===== src/rtl/mach_v_pkg.sv =====
// Shared core constants for the writeback path: register-file geometry and
// the starvation FSM state encoding.
package mach_v_pkg;
    localparam int XLEN       = 32;
    localparam int REG_ADDR_W = 5;
    localparam logic [REG_ADDR_W-1:0] ZERO_REG = '0;

    typedef enum logic [1:0] {
        ST_IDLE,
        ST_WAIT,
        ST_REQ
    } starve_state_e;
endpackage


===== src/rtl/wb_pend_fifo.sv =====
// Pending MCycle result FIFO: {rd,data} entries with per-entry valid bits and
// a 3-way combinational rd match used for hazard detection.
module wb_pend_fifo
    import mach_v_pkg::*;
#(
    parameter  int XLEN  = 32,
    parameter  int DEPTH = 4,
    localparam int AW    = $clog2(DEPTH),
    localparam int CW    = AW + 1
) (
    input  logic                       CLK,
    input  logic                       RESET,
    input  logic                       push,
    input  logic [REG_ADDR_W-1:0]      push_rd,
    input  logic [XLEN-1:0]            push_data,
    input  logic                       pop,
    output logic [REG_ADDR_W-1:0]      head_rd,
    output logic [XLEN-1:0]            head_data,
    output logic                       full,
    output logic                       empty,
    output logic [CW-1:0]              count,
    input  logic [2:0][REG_ADDR_W-1:0] query,
    output logic [2:0]                 hit
);
    logic [DEPTH-1:0][REG_ADDR_W-1:0] rd_mem;
    logic [DEPTH-1:0][XLEN-1:0]       data_mem;
    logic [DEPTH-1:0]                 vld;
    logic [AW-1:0]                    wptr, rptr;
    logic [CW-1:0]                    cnt;

    // Pointers wrap naturally because DEPTH is a power of two.
    always_ff @(posedge CLK) begin
        if (RESET) begin
            wptr <= '0;
            rptr <= '0;
            cnt  <= '0;
            vld  <= '0;
        end else begin
            if (pop) begin
                vld[rptr] <= 1'b0;
                rptr      <= rptr + AW'(1);
            end
            if (push) begin
                rd_mem[wptr]   <= push_rd;
                data_mem[wptr] <= push_data;
                vld[wptr]      <= 1'b1;
                wptr           <= wptr + AW'(1);
            end
            cnt <= cnt + CW'(push) - CW'(pop);
        end
    end

    assign head_rd   = rd_mem[rptr];
    assign head_data = data_mem[rptr];
    assign full      = (cnt == CW'(DEPTH));
    assign empty     = (cnt == '0);
    assign count     = cnt;

    always_comb begin
        hit = '0;
        for (int q = 0; q < 3; q++)
            for (int e = 0; e < DEPTH; e++)
                if (vld[e] && (rd_mem[e] == query[q]))
                    hit[q] = 1'b1;
    end
endmodule


===== src/rtl/wb_port_arbiter.sv =====
// Register-file write port arbiter: W stage has fixed priority, buffered MCycle
// results drain into idle W slots, with pending-rd hazard flags and starvation bubble request.
module wb_port_arbiter
    import mach_v_pkg::*;
#(
    parameter  int XLEN         = 32,
    parameter  int DEPTH        = 4,
    parameter  int STARVE_LIMIT = 8,
    localparam int CW           = $clog2(DEPTH) + 1,
    localparam int SW           = $clog2(STARVE_LIMIT + 1)
) (
    input  logic                  CLK,
    input  logic                  RESET,
    input  logic                  RegWriteW,
    input  logic [REG_ADDR_W-1:0] rdW,
    input  logic [XLEN-1:0]       ResultW,
    input  logic                  McValid,
    input  logic [REG_ADDR_W-1:0] McRd,
    input  logic [XLEN-1:0]       McResult,
    output logic                  McReady,
    input  logic [REG_ADDR_W-1:0] QueryRs1,
    input  logic [REG_ADDR_W-1:0] QueryRs2,
    input  logic [REG_ADDR_W-1:0] QueryRd,
    output logic [2:0]            PendHit,
    output logic                  RFWE,
    output logic [REG_ADDR_W-1:0] RFWA,
    output logic [XLEN-1:0]       RFWD,
    output logic                  BubbleReq,
    output logic [CW-1:0]         PendCount
);
    logic                       w_busy, push, pop;
    logic                       full, empty;
    logic [REG_ADDR_W-1:0]      head_rd;
    logic [XLEN-1:0]            head_data;
    logic [CW-1:0]              fifo_cnt;
    logic [2:0][REG_ADDR_W-1:0] query;
    logic [2:0]                 fifo_hit;
    logic [SW-1:0]              starve_cnt;
    starve_state_e              state, state_nxt;

    assign w_busy = RegWriteW && (rdW != ZERO_REG);
    // Writes to x0 still complete the handshake but are never enqueued.
    assign push   = !RESET && McValid && !full && (McRd != ZERO_REG);
    assign pop    = !RESET && !w_busy && !empty;
    assign query  = {QueryRd, QueryRs2, QueryRs1};

    wb_pend_fifo #(.XLEN(XLEN), .DEPTH(DEPTH)) u_fifo (
        .CLK       (CLK),
        .RESET     (RESET),
        .push      (push),
        .push_rd   (McRd),
        .push_data (McResult),
        .pop       (pop),
        .head_rd   (head_rd),
        .head_data (head_data),
        .full      (full),
        .empty     (empty),
        .count     (fifo_cnt),
        .query     (query),
        .hit       (fifo_hit)
    );

    always_comb begin
        RFWE = 1'b0;
        RFWA = '0;
        RFWD = '0;
        if (RESET) begin
            RFWE = 1'b0;
        end else if (w_busy) begin
            RFWE = 1'b1;
            RFWA = rdW;
            RFWD = ResultW;
        end else if (!empty) begin
            RFWE = 1'b1;
            RFWA = head_rd;
            RFWD = head_data;
        end
    end

    // An in-flight MCycle result is as much a hazard as a queued one.
    always_comb begin
        PendHit = '0;
        for (int i = 0; i < 3; i++)
            PendHit[i] = !RESET && (query[i] != ZERO_REG) &&
                         (fifo_hit[i] || (McValid && (McRd == query[i])));
    end

    assign McReady   = !RESET && !full;
    assign PendCount = RESET ? '0 : fifo_cnt;
    assign BubbleReq = !RESET && (state == ST_REQ);

    always_ff @(posedge CLK) begin
        if (RESET || empty || pop)
            starve_cnt <= '0;
        else if (starve_cnt != SW'(STARVE_LIMIT))
            starve_cnt <= starve_cnt + SW'(1);
    end

    always_ff @(posedge CLK) begin
        if (RESET) state <= ST_IDLE;
        else       state <= state_nxt;
    end

    always_comb begin
        state_nxt = state;
        case (state)
            ST_REQ: begin
                if (pop) state_nxt = ST_IDLE;
            end
            default: begin
                if (!pop && (starve_cnt == SW'(STARVE_LIMIT)))
                    state_nxt = ST_REQ;
                else if (!empty && !pop)
                    state_nxt = ST_WAIT;
                else
                    state_nxt = ST_IDLE;
            end
        endcase
    end
endmodule


===== config.mk =====
export PLATFORM = ihp-sg13g2
export DESIGN_NAME = wb_port_arbiter
export DESIGN_NICKNAME = d
export VERILOG_FILES = /design/src/rtl/mach_v_pkg.sv /design/src/rtl/wb_pend_fifo.sv /design/src/rtl/wb_port_arbiter.sv
export SDC_FILE = /design/constraint.sdc
export NUM_CORES = 1
export LEC_CHECK = 0
export BUFFER_PORTS_ARGS = -buffer_cell sg13g2_buf_2
export CAP_MARGIN = 20
export CORE_MARGIN = 20
export CORE_UTILIZATION = 63
export CTS_BUF_LIST = sg13g2_buf_4 sg13g2_buf_8
export CTS_CLUSTER_SIZE = 4
export DETAILED_ROUTE_END_ITERATION = 8
export PLACE_DENSITY_LB_ADDON = 0.25
export REMOVE_ABC_BUFFERS = 1
export SLEW_MARGIN = 5
export SYNTH_ARGS = -nofsm -noshare
export SYNTH_HDL_FRONTEND = slang
export SYNTH_SLANG_ARGS = --single-unit

===== constraint.sdc =====
create_clock -name CLK -period 2.2 [get_ports CLK]
set_input_delay 0.11 -clock CLK [delete_from_list [all_inputs] [get_ports CLK]]
set_output_delay 0.11 -clock CLK [all_outputs]
set_load 0.05 [all_outputs]

===== ihp-sg13g2_excerpts/config.mk =====
# Some lines of ihp-sg13g2/config.mk
# A value set with ?= is a default, which the design's own settings replace.
export DONT_USE_CELLS += \
sg13g2_lgcp_1 \
sg13g2_sighold \
sg13g2_slgcp_1 \
sg13g2_dfrbp_2
export CORE_MARGIN ?= 17.5
export PLACE_DENSITY ?= 0.65
export MIN_ROUTING_LAYER    ?= Metal2
export MAX_ROUTING_LAYER    ?= Metal5

===== ihp-sg13g2_excerpts/tech.lef =====
# Some lines of ihp-sg13g2/lef/sg13g2_tech.lef
LAYER Metal2
  TYPE ROUTING ;
  DIRECTION VERTICAL ;
  PITCH 0.48 ;
  WIDTH 0.20 ;
END Metal2
LAYER Metal3
  TYPE ROUTING ;
  DIRECTION HORIZONTAL ;
  PITCH 0.42 ;
  WIDTH 0.20 ;
END Metal3
LAYER Metal4
  TYPE ROUTING ;
  DIRECTION VERTICAL ;
  PITCH 0.48 ;
  WIDTH 0.20 ;
END Metal4
LAYER Metal5
  TYPE ROUTING ;
  DIRECTION HORIZONTAL ;
  PITCH 0.42 ;
  WIDTH 0.20 ;
END Metal5
# Some lines of ihp-sg13g2/lef/sg13g2_stdcell.lef
SITE CoreSite
  CLASS CORE ;
  SIZE 0.48 BY 3.78 ;
END CoreSite

===== ihp-sg13g2_excerpts/setRC.tcl =====
# Some lines of ihp-sg13g2/setRC.tcl
# kohm/um and pF/um, for estimates until the routed wires are extracted.
set_layer_rc -layer Metal2 -resistance 2.53519E-03 -capacitance 1.69121E-04
set_layer_rc -layer Metal3 -resistance 1.54329E-03 -capacitance 1.82832E-04
set_layer_rc -layer Metal4 -resistance 6.31424E-04 -capacitance 1.66454E-04
set_layer_rc -layer Metal5 -resistance 6.84051E-04 -capacitance 8.57431E-05
set_wire_rc -signal -resistance 2.07259E-03 -capacitance 1.73072E-04
set_wire_rc -clock -resistance 2.48603E-03 -capacitance 1.44812E-04

===== ihp-sg13g2_excerpts/cells.lib =====
/* An excerpt, not the whole library; the values are those that the flow read. Cells: for some kinds
   of gate, the type with the most total area after synthesis of the first run. It also covers part
   of the worst setup path after layout of the first run. Delay tables are given for some arcs of
   that path, cut to the rows and columns near its slews and loads. Further tables are examples,
   with their first few index points only. Everything else is left out. */
/* ihp-sg13g2/lib/sg13g2_stdcell_typ_1p20V_25C.lib */
library (sg13g2_stdcell_typ_1p20V_25C) {
  delay_model : table_lookup;
  capacitive_load_unit (1,pf);
  leakage_power_unit : "1pW";
  time_unit : "1ns";
  voltage_unit : "1V";
  nom_temperature : 25;
  nom_voltage : 1.2;
  operating_conditions (sg13g2_stdcell_typ_1p20V_25C) {
    process : 1;
    temperature : 25;
    voltage : 1.2;
  }
  lu_table_template (TIMING_DELAY_7x7ds1) {
    variable_1 : input_net_transition;
    variable_2 : total_output_net_capacitance;
  }
  power_lut_template (passive_POWER_7x1ds1) {
    variable_1 : input_transition_time;
  }
  cell (sg13g2_a22oi_1) {
    area : 10.8486;
    cell_leakage_power : 138.865;
    pin (Y) {
      direction : "output";
      function : "!((A1*A2)+(B1*B2))";
    }
    pin (A1) {
      direction : "input";
      capacitance : 0.00310361;
    }
    pin (A2) {
      direction : "input";
      capacitance : 0.00309569;
    }
    pin (B1) {
      direction : "input";
      capacitance : 0.00303787;
    }
    pin (B2) {
      direction : "input";
      capacitance : 0.00301539;
    }
  }
  cell (sg13g2_and2_1) {
    area : 9.072;
    pin (X) {
      direction : "output";
      function : "(A*B)";
      timing () {
        related_pin : "B";
        timing_sense : positive_unate;
        timing_type : combinational;
        cell_rise (TIMING_DELAY_7x7ds1) {
          index_1 ("0.0966, 0.174");
          index_2 ("0.0234, 0.039");
          values ( \
            "0.171414, 0.21506", \
            "0.19369, 0.237393" \
          );
        }
      }
    }
    pin (A) {
      direction : "input";
      capacitance : 0.00254256;
    }
    pin (B) {
      direction : "input";
      capacitance : 0.00253612;
    }
  }
  cell (sg13g2_buf_1) {
    area : 7.2576;
    cell_leakage_power : 110.317;
    pin (X) {
      direction : "output";
      function : "A";
    }
    pin (A) {
      direction : "input";
      capacitance : 0.00226339;
    }
  }
  cell (sg13g2_buf_2) {
    area : 9.072;
    pin (X) {
      direction : "output";
      function : "A";
      timing () {
        related_pin : "A";
        timing_sense : positive_unate;
        timing_type : combinational;
        cell_rise (TIMING_DELAY_7x7ds1) {
          index_1 ("0.0186, 0.0966, 0.174");
          index_2 ("0.0468, 0.078");
          values ( \
            "0.126202, 0.169967", \
            "0.164723, 0.20844", \
            "0.190429, 0.234213" \
          );
        }
      }
    }
    pin (A) {
      direction : "input";
      capacitance : 0.00261926;
    }
  }
  cell (sg13g2_dfrbpq_1) {
    area : 48.9888;
    cell_leakage_power : 510.516;
    pin (Q) {
      direction : "output";
      function : "IQ";
      timing () {
        related_pin : "CLK";
        timing_sense : non_unate;
        timing_type : rising_edge;
        cell_rise (TIMING_DELAY_7x7ds1) {
          index_1 ("0.0186, 0.0966");
          index_2 ("0.0234, 0.039, 0.0648, 0.108");
          values ( \
            "0.221556, 0.264872, 0.336742, 0.456284", \
            "0.259702, 0.303134, 0.374646, 0.494267" \
          );
        }
      }
    }
    pin (CLK) {
      direction : "input";
      capacitance : 0.00276968;
      internal_power () {
        rise_power (passive_POWER_7x1ds1) {
          index_1 ("0.0186, 0.0966, 0.174");
          values ( \
            "0.0110468, 0.0106605, 0.0106869" \
          );
        }
      }
    }
    pin (D) {
      direction : "input";
      capacitance : 0.00141962;
    }
    pin (RESET_B) {
      direction : "input";
      capacitance : 0.00508666;
    }
    ff (IQ,IQN) {
      clear : "RESET_B'";
      clocked_on : "CLK";
      next_state : "D";
    }
  }
  cell (sg13g2_inv_1) {
    area : 5.4432;
    pin (Y) {
      direction : "output";
      function : "!(A)";
      timing () {
        related_pin : "A";
        timing_sense : negative_unate;
        timing_type : combinational;
        cell_rise (TIMING_DELAY_7x7ds1) {
          index_1 ("0.0186, 0.0966");
          index_2 ("0.001, 0.0234, 0.039");
          values ( \
            "0.0205647, 0.0848969, 0.128137", \
            "0.0398334, 0.127379, 0.172342" \
          );
        }
      }
    }
    pin (A) {
      direction : "input";
      capacitance : 0.00286745;
    }
  }
  cell (sg13g2_mux2_1) {
    area : 18.144;
    cell_leakage_power : 246.339;
    pin (X) {
      direction : "output";
      function : "(!S*A0)+(S*A1)";
    }
    pin (A0) {
      direction : "input";
      capacitance : 0.00278055;
    }
    pin (A1) {
      direction : "input";
      capacitance : 0.00288461;
    }
    pin (S) {
      direction : "input";
      capacitance : 0.00505031;
    }
  }
  cell (sg13g2_xor2_1) {
    area : 14.5152;
    cell_leakage_power : 184.817;
    pin (X) {
      direction : "output";
      function : "(A^B)";
    }
    pin (A) {
      direction : "input";
      capacitance : 0.00574527;
    }
    pin (B) {
      direction : "input";
      capacitance : 0.00513561;
    }
  }
}

# [Word-level counts from Yosys, hierarchy flattened]
# Index checks and enable logic that the tools add are counted.
[word_totals] regBits=165 input_bits=93 output_inout_bits=46 wordCells=140
[op_classes] add_sub_neg=5 magnitude_cmp=4 eq_ne=20 mux=43 n_bitwise=4 reduce_logical=50
[op_table] operator="$mux W32" count=5
[op_table] operator="$bwmux W128" count=1
[op_table] operator="$eq A5 B5 Y1" count=15
[op_table] operator="$bmux W32 S2" count=1
[op_table] operator="$demux W32 S2" count=1
[op_table] operator="$logic_and A1 B1 Y1" count=33
[op_table] operator="$mux W5" count=5
[op_table] operator="$reduce_bool A5 Y1" count=5
[op_table] operator="$bwmux W20" count=1
[op_table] operator="$mux W1" count=18
[op_table] operator="$mux W4" count=3
[op_table] operator="$bmux W5 S2" count=1
[op_table] operator="$demux W5 S2" count=1
[op_table] operator="$lt A2 B3 Y1 const B" count=2
[op_table] operator="$mux W2" count=3
[op_table] operator="$logic_not A1 Y1" count=5
[op_table] operator="$logic_or A1 B1 Y1" count=5
[op_table] operator="$add A2 B1 Y2 const B" count=2
[op_table] operator="$add A4 B1 Y4 const B" count=1
[op_table] operator="$and A4 B4 Y4" count=1
[op_table] operator="$demux W1 S2" count=2
[op_table] operator="$eq A4 B4 Y1 const B" count=1
[op_table] operator="$ge A2 B1 Y1 const B" count=2
[op_table] operator="$ne A4 B4 Y1 const B" count=1
[op_table] operator="11 further kinds" count=11

# [Logic depth before layout (Yosys ltp)]
# Gate-level depths: netlist of the first run.
[depth] word_depth=10 ltp_mapped=10 mapped_depth_nobuf=5

# [Hierarchy]
# A second synthesis of the first run with hierarchy kept.
[unflattened] cells_unflattened=733 area_unflattened_um2=16441.9
[modules_own_cells] mod="wb_pend_fifo" n_inst=1 cells_per_inst=532 area_per_inst_um2=14261.1 seq_area_each_um2=7789.2
[modules_own_cells] mod="wb_port_arbiter" n_inst=1 cells_per_inst=201 area_per_inst_um2=2180.8 seq_area_each_um2=293.9

# [Worst setup path after synthesis of the first run]
# Ideal clock, no wire load.
[synth_timing] kind="reg2out" startpoint="register u_fifo.rd_mem[12] (netlist name)" endpoint="output PendHit[2]" arrival_time_ps=1255 required_ps=2090 slack_ps=835 stages_incl_launch_ff=7 path_buffers=1 path_cell_list="dfrbpq_1 > buf_1 > xor2_1 > nor4_1 > nand3_1 > and2_1 > a221oi_1"
[synth_between] elab_chain_cells=6
[synth_rtl] item="from (decl)" line="wb_pend_fifo.sv:25" rtl="logic [DEPTH-1:0][REG_ADDR_W-1:0] rd_mem;"
[synth_rtl] item="from (signal, indexed assignment)" line="wb_pend_fifo.sv:44" rtl="rd_mem[wptr] <= push_rd;"
[synth_rtl] item="$eq A5 B5 Y1" line="wb_pend_fifo.sv:63" rtl="if (vld[e] && (rd_mem[e] == query[q]))"
[synth_rtl] item="$logic_and A1 B1 Y1" line="wb_pend_fifo.sv:63"
[synth_rtl] item="$mux W1 (2 in series)" line="wb_pend_fifo.sv:63"
[synth_rtl] item="$logic_or A1 B1 Y1" line="wb_port_arbiter.sv:85" rtl="(fifo_hit[i] || (McValid && (McRd == query[i])));"
[synth_rtl] item="$logic_and A1 B1 Y1" line="wb_port_arbiter.sv:84" rtl="PendHit[i] = !RESET && (query[i] != ZERO_REG) &&"
[synth_rtl] item="to (decl)" line="wb_port_arbiter.sv:24" rtl="output logic [2:0] PendHit,"
# Every way passes these cells.

# [Worst setup path after layout of the first run]
[layout_timing] startpoint="register u_fifo.cnt[0], in the netlist u_fifo.count[0]" endpoint="output RFWD[1]"
[layout_between] elab_chain_cells=4
[layout_rtl] item="from (decl)" line="wb_pend_fifo.sv:29" rtl="logic [CW-1:0] cnt;"
[layout_rtl] item="from (signal assigned)" line="wb_pend_fifo.sv:49" rtl="cnt <= cnt + CW'(push) - CW'(pop);"
[layout_rtl] item="$logic_not A3 Y1" line="wb_pend_fifo.sv:56" rtl="assign empty = (cnt == '0);"
[layout_rtl] item="$mux W32" line="wb_port_arbiter.sv:73" rtl="end else if (!empty) begin"
[layout_rtl] item="$mux W32" line="wb_port_arbiter.sv:69" rtl="end else if (w_busy) begin"
[layout_rtl] item="$mux W32" line="wb_port_arbiter.sv:67" rtl="if (RESET) begin"
[layout_rtl] item="to (decl)" line="wb_port_arbiter.sv:27" rtl="output logic [XLEN-1:0] RFWD,"
# Every way passes these cells.

# [Use of the excerpt's cells after synthesis of the first run]
[synth_cell_usage] cell="dfrbpq_1" count=165 total_area_um2=8083.2
[synth_cell_usage] cell="mux2_1" count=148 total_area_um2=2685.3
[synth_cell_usage] cell="xor2_1" count=61 total_area_um2=885.4
[synth_cell_usage] cell="a22oi_1" count=38 total_area_um2=412.2
[synth_cell_usage] cell="buf_1" count=53 total_area_um2=384.7
[synth_cell_usage] cell="inv_1" count=48 total_area_um2=261.3
[synth_cell_usage] cell="buf_2" count=8 total_area_um2=72.6
[synth_cell_usage] cell="and2_1" count=5 total_area_um2=45.4
[synth_cell_usage] cell="other types (25)" count=185 total_area_um2=3242.3
[synth_cell_usage] cell="total" count=711 total_area_um2=16072.3

# [Slew, load and delay along the final worst setup path of the first run]
# Loads are pin plus wire capacitance. Wire resistance can move a delay away from a plain table lookup.
[layout_launch] kind="reg2out" launch_clock_arrival_ns=0.3060
[layout_path_arcs] cell="dfrbpq_1" pins="CLK to Q" edge_in_out="rise to rise" input_wire_delay_ns=0.0000 input_transition_ns=0.0245 fanout=6 load_pF=0.0404 cell_delay_ns=0.2717
[layout_path_arcs] cell="nor3_1" pins="A to Y" edge_in_out="rise to fall" input_wire_delay_ns=0.0001 input_transition_ns=0.1688 fanout=2 load_pF=0.0087 cell_delay_ns=0.1048
[layout_path_arcs] cell="nor2_1" pins="B to Y" edge_in_out="fall to rise" input_wire_delay_ns=0.0000 input_transition_ns=0.0679 fanout=4 load_pF=0.0153 cell_delay_ns=0.1394
[layout_path_arcs] cell="and2_1" pins="B to X" edge_in_out="rise to rise" input_wire_delay_ns=0.0001 input_transition_ns=0.1456 fanout=6 load_pF=0.0298 cell_delay_ns=0.2031
[layout_path_arcs] cell="buf_1" pins="A to X" edge_in_out="rise to rise" input_wire_delay_ns=0.0005 input_transition_ns=0.1300 fanout=4 load_pF=0.0319 cell_delay_ns=0.1818
[layout_path_arcs] cell="buf_1" pins="A to X" edge_in_out="rise to rise" input_wire_delay_ns=0.0009 input_transition_ns=0.1359 fanout=8 load_pF=0.0366 cell_delay_ns=0.1967
[layout_path_arcs] cell="a22oi_1" pins="B2 to Y" edge_in_out="rise to fall" input_wire_delay_ns=0.0008 input_transition_ns=0.1549 fanout=1 load_pF=0.0054 cell_delay_ns=0.0958
[layout_path_arcs] cell="inv_1" pins="A to Y" edge_in_out="fall to rise" input_wire_delay_ns=0.0000 input_transition_ns=0.0812 fanout=1 load_pF=0.0039 cell_delay_ns=0.0467
[layout_path_arcs] cell="buf_2" pins="A to X" edge_in_out="rise to rise" input_wire_delay_ns=0.0000 input_transition_ns=0.0357 fanout=1 load_pF=0.0578 cell_delay_ns=0.1493
[layout_path_end] arrival_time_ns=1.6992 required_ns=2.0900 slack_ns=0.3908

==> metrics, run 1 <==
Metal3 wire len between 10000 and 15000 µm; Die Wd 199.7 µm; Area after DPL about 18000 µm²; antenna violations before repair 0; Final Core Density about four fifths; max-fanout violation count 1; Nets 1139; skew final roughly 0.0092 ns; number of diodes 0; CP Buf/Inv Count 4; CTS Buf Count 49; Clock Latency Late Sink approximately 0.31 ns; top cells by count, synth 165 x dfrbpq_1, 148 x mux2_1, 61 x xor2_1, 53 x buf_1, 48 x inv_1; critical path's slowest cell dfrbpq_1; Site Rows 41; failing checks max-fanout violations; via density per instance 5.898; dominant cell by count in the synthesized netlist dfrbpq_1; Root Buffer buf_8; Crit path largest cell delay approximately 0.27 ns; final period utilization 82.23%; Crit path arrival time 1.70 ns; Pre-antenna DRT Iters 4; flops & latches, synth ~170; HPWL after DPL between 20000 and 25000 µm; mapped cell area 16070 µm²; initial core utilization between 60% and 70%; final worst-path setup slack roughly 0.39 ns; Top FF cell, synth dfrbpq_1; Peak supply drop 5.005 mV; most used cell, CP buf_1; HP Class in -> reg; Crit path max-delay family buffers and inverters; Yosys cell types 33; CP max FO 8; Die H 199.7 µm; Req. time, crit path roughly 2.1 ns; P_leak between 0.4 and 0.5 µW; Place WS approximately 0.38 ns; # Taps 0; sequential fraction of the synthesis area between 50% and 60%; synthesized instance count 711; vias in the first global route 6700; Final Critical Period approximately 1.8 ns; max-cap violations 0; die area 39890 µm²; DRC violations left 0; post-CTS sizing 0; Ports 139; initial drt markers around 370; Core ar. roughly 25000 µm²; Post-Syn Area per Cell approximately 23 µm²; RSZ-0062 raised after global routing false; Final ANT Viol Nets 0; WL Metal2 around 17000 µm; CTS tree built; buffers added on ports around 140; crit path launch type register; post-synth top area share 50.29%; Reg clk slew, reported paths ~0.020 ns; yosys warns 1; Critical Path Sink Type primary output; GP Congestion ~0.54; worst-path cell chain nor3_1, nor2_1, and2_1, buf_1, buf_1, a22oi_1, inv_1, buf_2; grt ovf 0; post-route cell area 19300 µm²; share of cells above drive strength 1 approximately a fifth; Metal4 WL slightly below 1000 µm; Hold WS 0.01933 ns; post-synth top area cell dfrbpq_1; total track usage between 10% and 20%; relative slew slack around 78%; Total Wirelength 31620 µm; wire per inst 30.14 µm; status finished, violations left; routed via count approximately 6200; Fin Setup TNS 0 ns; WS Path Type reg -> out; Max Root-Sink Buffers 3; Power Dens Cells 545.4 nW/µm²; pin count of the biggest net entering global routing 17; first-pass GRT wire length 48120 µm; fin. max-slew vios 0; final setup violation count 0; CTS sink cnt 165; H-tree levels 5; Least-Margin Pin Slew about 0.56 ns; Hold Fails Final Rpt 0; Layout area overhead 20.07%; fmax 0.5527 GHz; largest cells by area after synthesis dfrbpq_1 50%, mux2_1 17%, mux4_1 8.8%
## stage by stage
step | total power, µW | std cells
2_1_floorplan | 7339 | 792
3_3_place_gp | 7869 | 987
3_5_place_dp | 7966 | 987
4_1_cts | 10520 | 1041
5_1_grt | 10900 | 1049
6_report | 10530 | 1049
## layer usage
metal	vias to the layer above	share of wire, %	track usage [%]
Metal2	2869	54	27.17
Metal1	3177	-	-
Metal4	0	3.1	0.3368
Metal5	-	0	0
Metal3	141	43	16.18
## registers in the layout, summed over array words and instances (netlist names)
signal / count
u_fifo.data_mem: 128
u_fifo.rd_mem: 20
starve_cnt: 4
u_fifo.vld: 4
u_fifo.count: 3
state: 2
u_fifo.rptr: 2
u_fifo.wptr: 2
## power breakdown
part	total (µW)	internal [µW]	switching, µW
Clock	2540	1640	907
Combinational	2130	1150	978
Sequential	5850	5360	490
## layout by cell type (no fill, tap or decap)
cell type	Yosys	final
inv_1	48	53
nor4_1	19	19
buf_4	11	2
inv_2	1	1
mux4_1	37	37
a221oi_1	4	4
nand2b_1	4	4
o21ai_1	7	7
nor3_1	5	5
a21oi_1	9	9
nor2b_1	3	3
or4_1	2	2
tiehi	1	165
dlygate4sd3_1	0	8
and3_1	5	5
nand2_2	1	1
or2_1	1	1
nor2_2	1	1
xor2_1	61	61
dfrbpq_1	165	165
nand3_1	19	19
buf_2	8	141
mux2_1	148	148
buf_1	53	52
nor2b_2	1	1
nor2_1	12	12
nand2_1	7	7
a22oi_1	38	38
nand2b_2	1	1
buf_8	7	49
xnor2_1	22	22
nand3b_1	1	1
and2_1	5	5
## final timing paths
kind | from | endpoint | slack (ns) | cells past startpoint
worst max-delay path | u_fifo.count[0] | RFWD[1] | 0.39 | 8
worst min-delay path | McResult[17] | u_fifo.data_mem[81] | 0.02 | 2
worst max register to register | u_fifo.count[0] | u_fifo.data_mem[32] | 0.48 | 7
worst min register to register | u_fifo.data_mem[29] | u_fifo.data_mem[29] | 0.32 | 1
## kinds of logic (layout without fill, tap and decap cells)
family | after synthesis | in the layout | synth area share, %
other | 1 | 165 | 0.04516
DFF | 165 | 165 | 50.29
AOI/OAI and AO/OA | 58 | 58 | 3.829
buffers and inverters | 132 | 306 | 7.665
xor gates and xnor gates | 83 | 83 | 7.496
and+or+nand+nor | 87 | 87 | 5.193
muxes | 185 | 185 | 25.48
## final cells by class
cell class              instances  area, µm²
flip-flops and latches        165       8083
clock inverters                 5      27.22
multi-input cells             413       6751
tie cells                     165       1198
repair buffers                203       1816
clock buffers                  49       1156
inverters                      49      268.5
fillers                       919       5398
## timing repair
action                    CTS  global route
hold endpoints to repair    0            11
hold buffers                0             8
setup buffers               0             0
No activity file was read; power rests on OpenSTA's default activity.
==> run 2, diff against run 1 <==
--- a/config.mk
+++ b/config.mk
@@ -8,7 +8,7 @@
 export BUFFER_PORTS_ARGS = -buffer_cell sg13g2_buf_2
 export CAP_MARGIN = 20
 export CORE_MARGIN = 20
-export CORE_UTILIZATION = 63
+export CORE_UTILIZATION = 59
 export CTS_BUF_LIST = sg13g2_buf_4 sg13g2_buf_8
 export CTS_CLUSTER_SIZE = 4
 export DETAILED_ROUTE_END_ITERATION = 8
==> constraint.sdc (replaced) <==
create_clock -name CLK -period 1.72 [get_ports CLK]
set_input_delay 0.086 -clock CLK [delete_from_list [all_inputs] [get_ports CLK]]
set_output_delay 0.086 -clock CLK [all_outputs]
set_load 0.05 [all_outputs]
==> metrics, run 2 (synthesis gave the netlist of run 1 again) <==
status finished, violations left; failing checks max-fanout violations; pin count of the biggest net entering global routing 17 (unchanged); Crit Reg-Reg Startpoint u_fifo.count[0]; final worst-path setup slack 0.1177 ns (-0.2732 ns); Ports 139 (unchanged); Metal4 WL 384 µm (-61%); final period utilization around 93%; Critical Path Sink Type primary output; max-fanout violation count 1 (unchanged); vias in the first global route 6627 (-1.1%); Area after DPL 18160 µm² (+0.95%); GP Congestion 0.5611 (+4.5%); Total Wirelength 30720 µm (-2.8%); DRC violations left 0 (unchanged); Req. time, crit path 1.63 ns (-0.46 ns); Pre-antenna DRT Iters 5 (+1); fin. max-slew vios 0 (unchanged); share of cells above drive strength 1 20.59% (+1.8 points); Crit path arrival time 1.52 ns (-0.18 ns); Layout area overhead 23.73%; via density per instance 5.634 (-4.5%); CTS tree built; Largest regs u_fifo.data_mem: 128 flops, u_fifo.rd_mem: 20 flops; initial drt markers 253 (-31%); Site Rows 42 (+2.4%); grt ovf 0 (unchanged); Die H 205.1 µm (+2.7%); crit path launch type register; Reg clk slew, reported paths 0.03 ns (about the same); leading cell types in the layout, fill and taps excluded 165 x tiehi, 164 x dfrbpq_1, 151 x buf_2, 148 x mux2_1, 61 x xor2_1; Die Wd 205.1 µm (+2.7%); Top reg by flops u_fifo.data_mem; Metal3 wire len 13680 µm (+1.7%); CP max FO 5 (-3); Hold Crit Endpoint u_fifo.data_mem[112]; R2R cell count 7 (unchanged); fmax roughly 0.62 GHz; antenna violations before repair 0 (unchanged); Nets 1168 (+2.5%); end of the worst register-to-register path u_fifo.data_mem[63]; Power Dens Cells 678.3 nW/µm² (+24%); Fin Setup TNS 0 ns (unchanged); Seq. cell area 8085 µm² (about the same); Core ar. 26140 µm² (+5.8%); Peak supply drop 17.05 mV (+240%); footprint of the multi-input gates 6775 µm² (+0.35%); HP Class in -> reg; number of diodes 0 (unchanged); Final Critical Period 1.602 ns; H-tree levels 5 (unchanged); initial core utilization 61.50% (-3.6 points); setup slack, reg-to-reg 0.26 ns (-0.22 ns); skew final 0.007850 ns (-0.001376 ns); # Taps 0 (unchanged); Place WS 0.01755 ns (-0.3605 ns); Largest register FFs 128 (unchanged); Final Core Density 76.09% (-2.1 points); routed via count 6073 (-1.8%); P_leak 0.5457 µW (+12%); HPWL after DPL 22780 µm (-5.0%); Crit path largest cell delay 0.24 ns (-0.03 ns); worst-path cell chain xor2_1, nor4_2, nand3_1, and3_1, a221oi_1, buf_2; commonest non-fill, non-tap cell in the layout tiehi; Clock Latency Late Sink 0.31 ns (about the same); first-pass GRT wire length 47020 µm (-2.3%); total track usage 9.772% (-0.83 points); wire per inst 28.50 µm (-5.5%); placed cells 991 (+0.41%); max-cap violations 0 (unchanged); CTS Buf Count 49 (unchanged); Final ANT Viol Nets 0 (unchanged); Least-Margin Pin Slew 0.2785 ns (-0.2852 ns); die area 42050 µm² (+5.4%); worst hold path startpoint McResult[16]; WS Path Type reg -> out; Root Buffer buf_8; buffers added on ports 138 (unchanged); post-route cell area 19890 µm² (+3.0%); final setup violation count 0 (unchanged); CTS sink cnt 165 (unchanged); Filler cells 1036 (+13%); WL Metal2 16640 µm (-3.2%); Hold Fails Final Rpt 0 (unchanged); Max Root-Sink Buffers 3 (unchanged); critical path's slowest cell dfrbpq_1; Cell Count, Final, Fillers Out 1078 (+2.8%); relative slew slack 88.89% (+11 points); worst hold stages 2 (unchanged); RSZ-0062 raised after global routing false
==> run 2: cell count changes in the layout (fill, tap and decap cells not counted), moves of 2 or more <==
cell           change
dlygate4sd3_1     +23
buf_8              +5
buf_2             +10
buf_4              +6
nor4_1             -2
buf_1             -15
nor4_2             +2
==> run 2: critical path, delay by kind of cell, from the launching register on <==
family                    cells  cell delay, ns
and+or+nand+nor               3            0.42
DFF                           1            0.24
buffers and inverters         1            0.21
AOI/OAI and AO/OA             1            0.20
xor gates and xnor gates      1            0.14
==> run 2: worst max-delay path by stage <==
stage	startpoint	endpoint	slack, ns
final	u_fifo.rd_mem[6]	PendHit[1]	0.12
after global routing	u_fifo.rd_mem[18]	PendHit[2]	0.02
after CTS	u_fifo.count[0]	u_fifo.data_mem[63]	0.001
after detailed placement	u_fifo.count[0]	u_fifo.data_mem[36]	0.02
after global placement	McRd[4]	u_fifo.rd_mem[17]	0.09
after floorplan	u_fifo.count[0]	u_fifo.data_mem[64]	-0.85
==> run 2: final cells by class <==
type | instances | area share, %
Tie cell | 165 | 6.021
Clock buffer | 49 | 5.812
Multi-Input combinational cell | 413 | 34.07
Inverter | 49 | 1.350
Timing Repair Buffer | 232 | 11.96
Sequential cell | 165 | 40.65
Clock inverter | 5 | 0.1368
==> run 2: report_power, final <==
| group | internal [µW] | total (µW) | switching (µW) |
|---|---|---|---|
| sequential | 6860 | 7460 | 602 |
| combinational | 1550 | 2780 | 1230 |
| clock | 2090 | 3250 | 1150 |
| total | 10500 | 13500 | 2990 |
==> run 2: through the flow <==
stage	hold WS [ns]	power (µW)
2_1_floorplan	0.1387	9387
3_3_place_gp	0.3053	10140
3_5_place_dp	0.3058	10210
4_1_cts	0.001056	13520
5_1_grt	0.003307	14000
6_report	0.01932	13490
==> run 2: repair_timing <==
item	in CTS	in global routing
setup endpoints to repair	1	120
hold buffers	29	2
cloned	0	0
resized for setup	0	4
endpoints found under the hold margin	102	3
pin swaps	1	1
setup buffers	0	2
==> run 2: layer usage <==
metal	up-vias	track usage [%]	share of wire, %
Metal5	-	0	0.052
Metal4	6	0.05267	1.3
Metal3	81	15.72	45
Metal2	2760	24.25	54
Metal1	3226	-	-
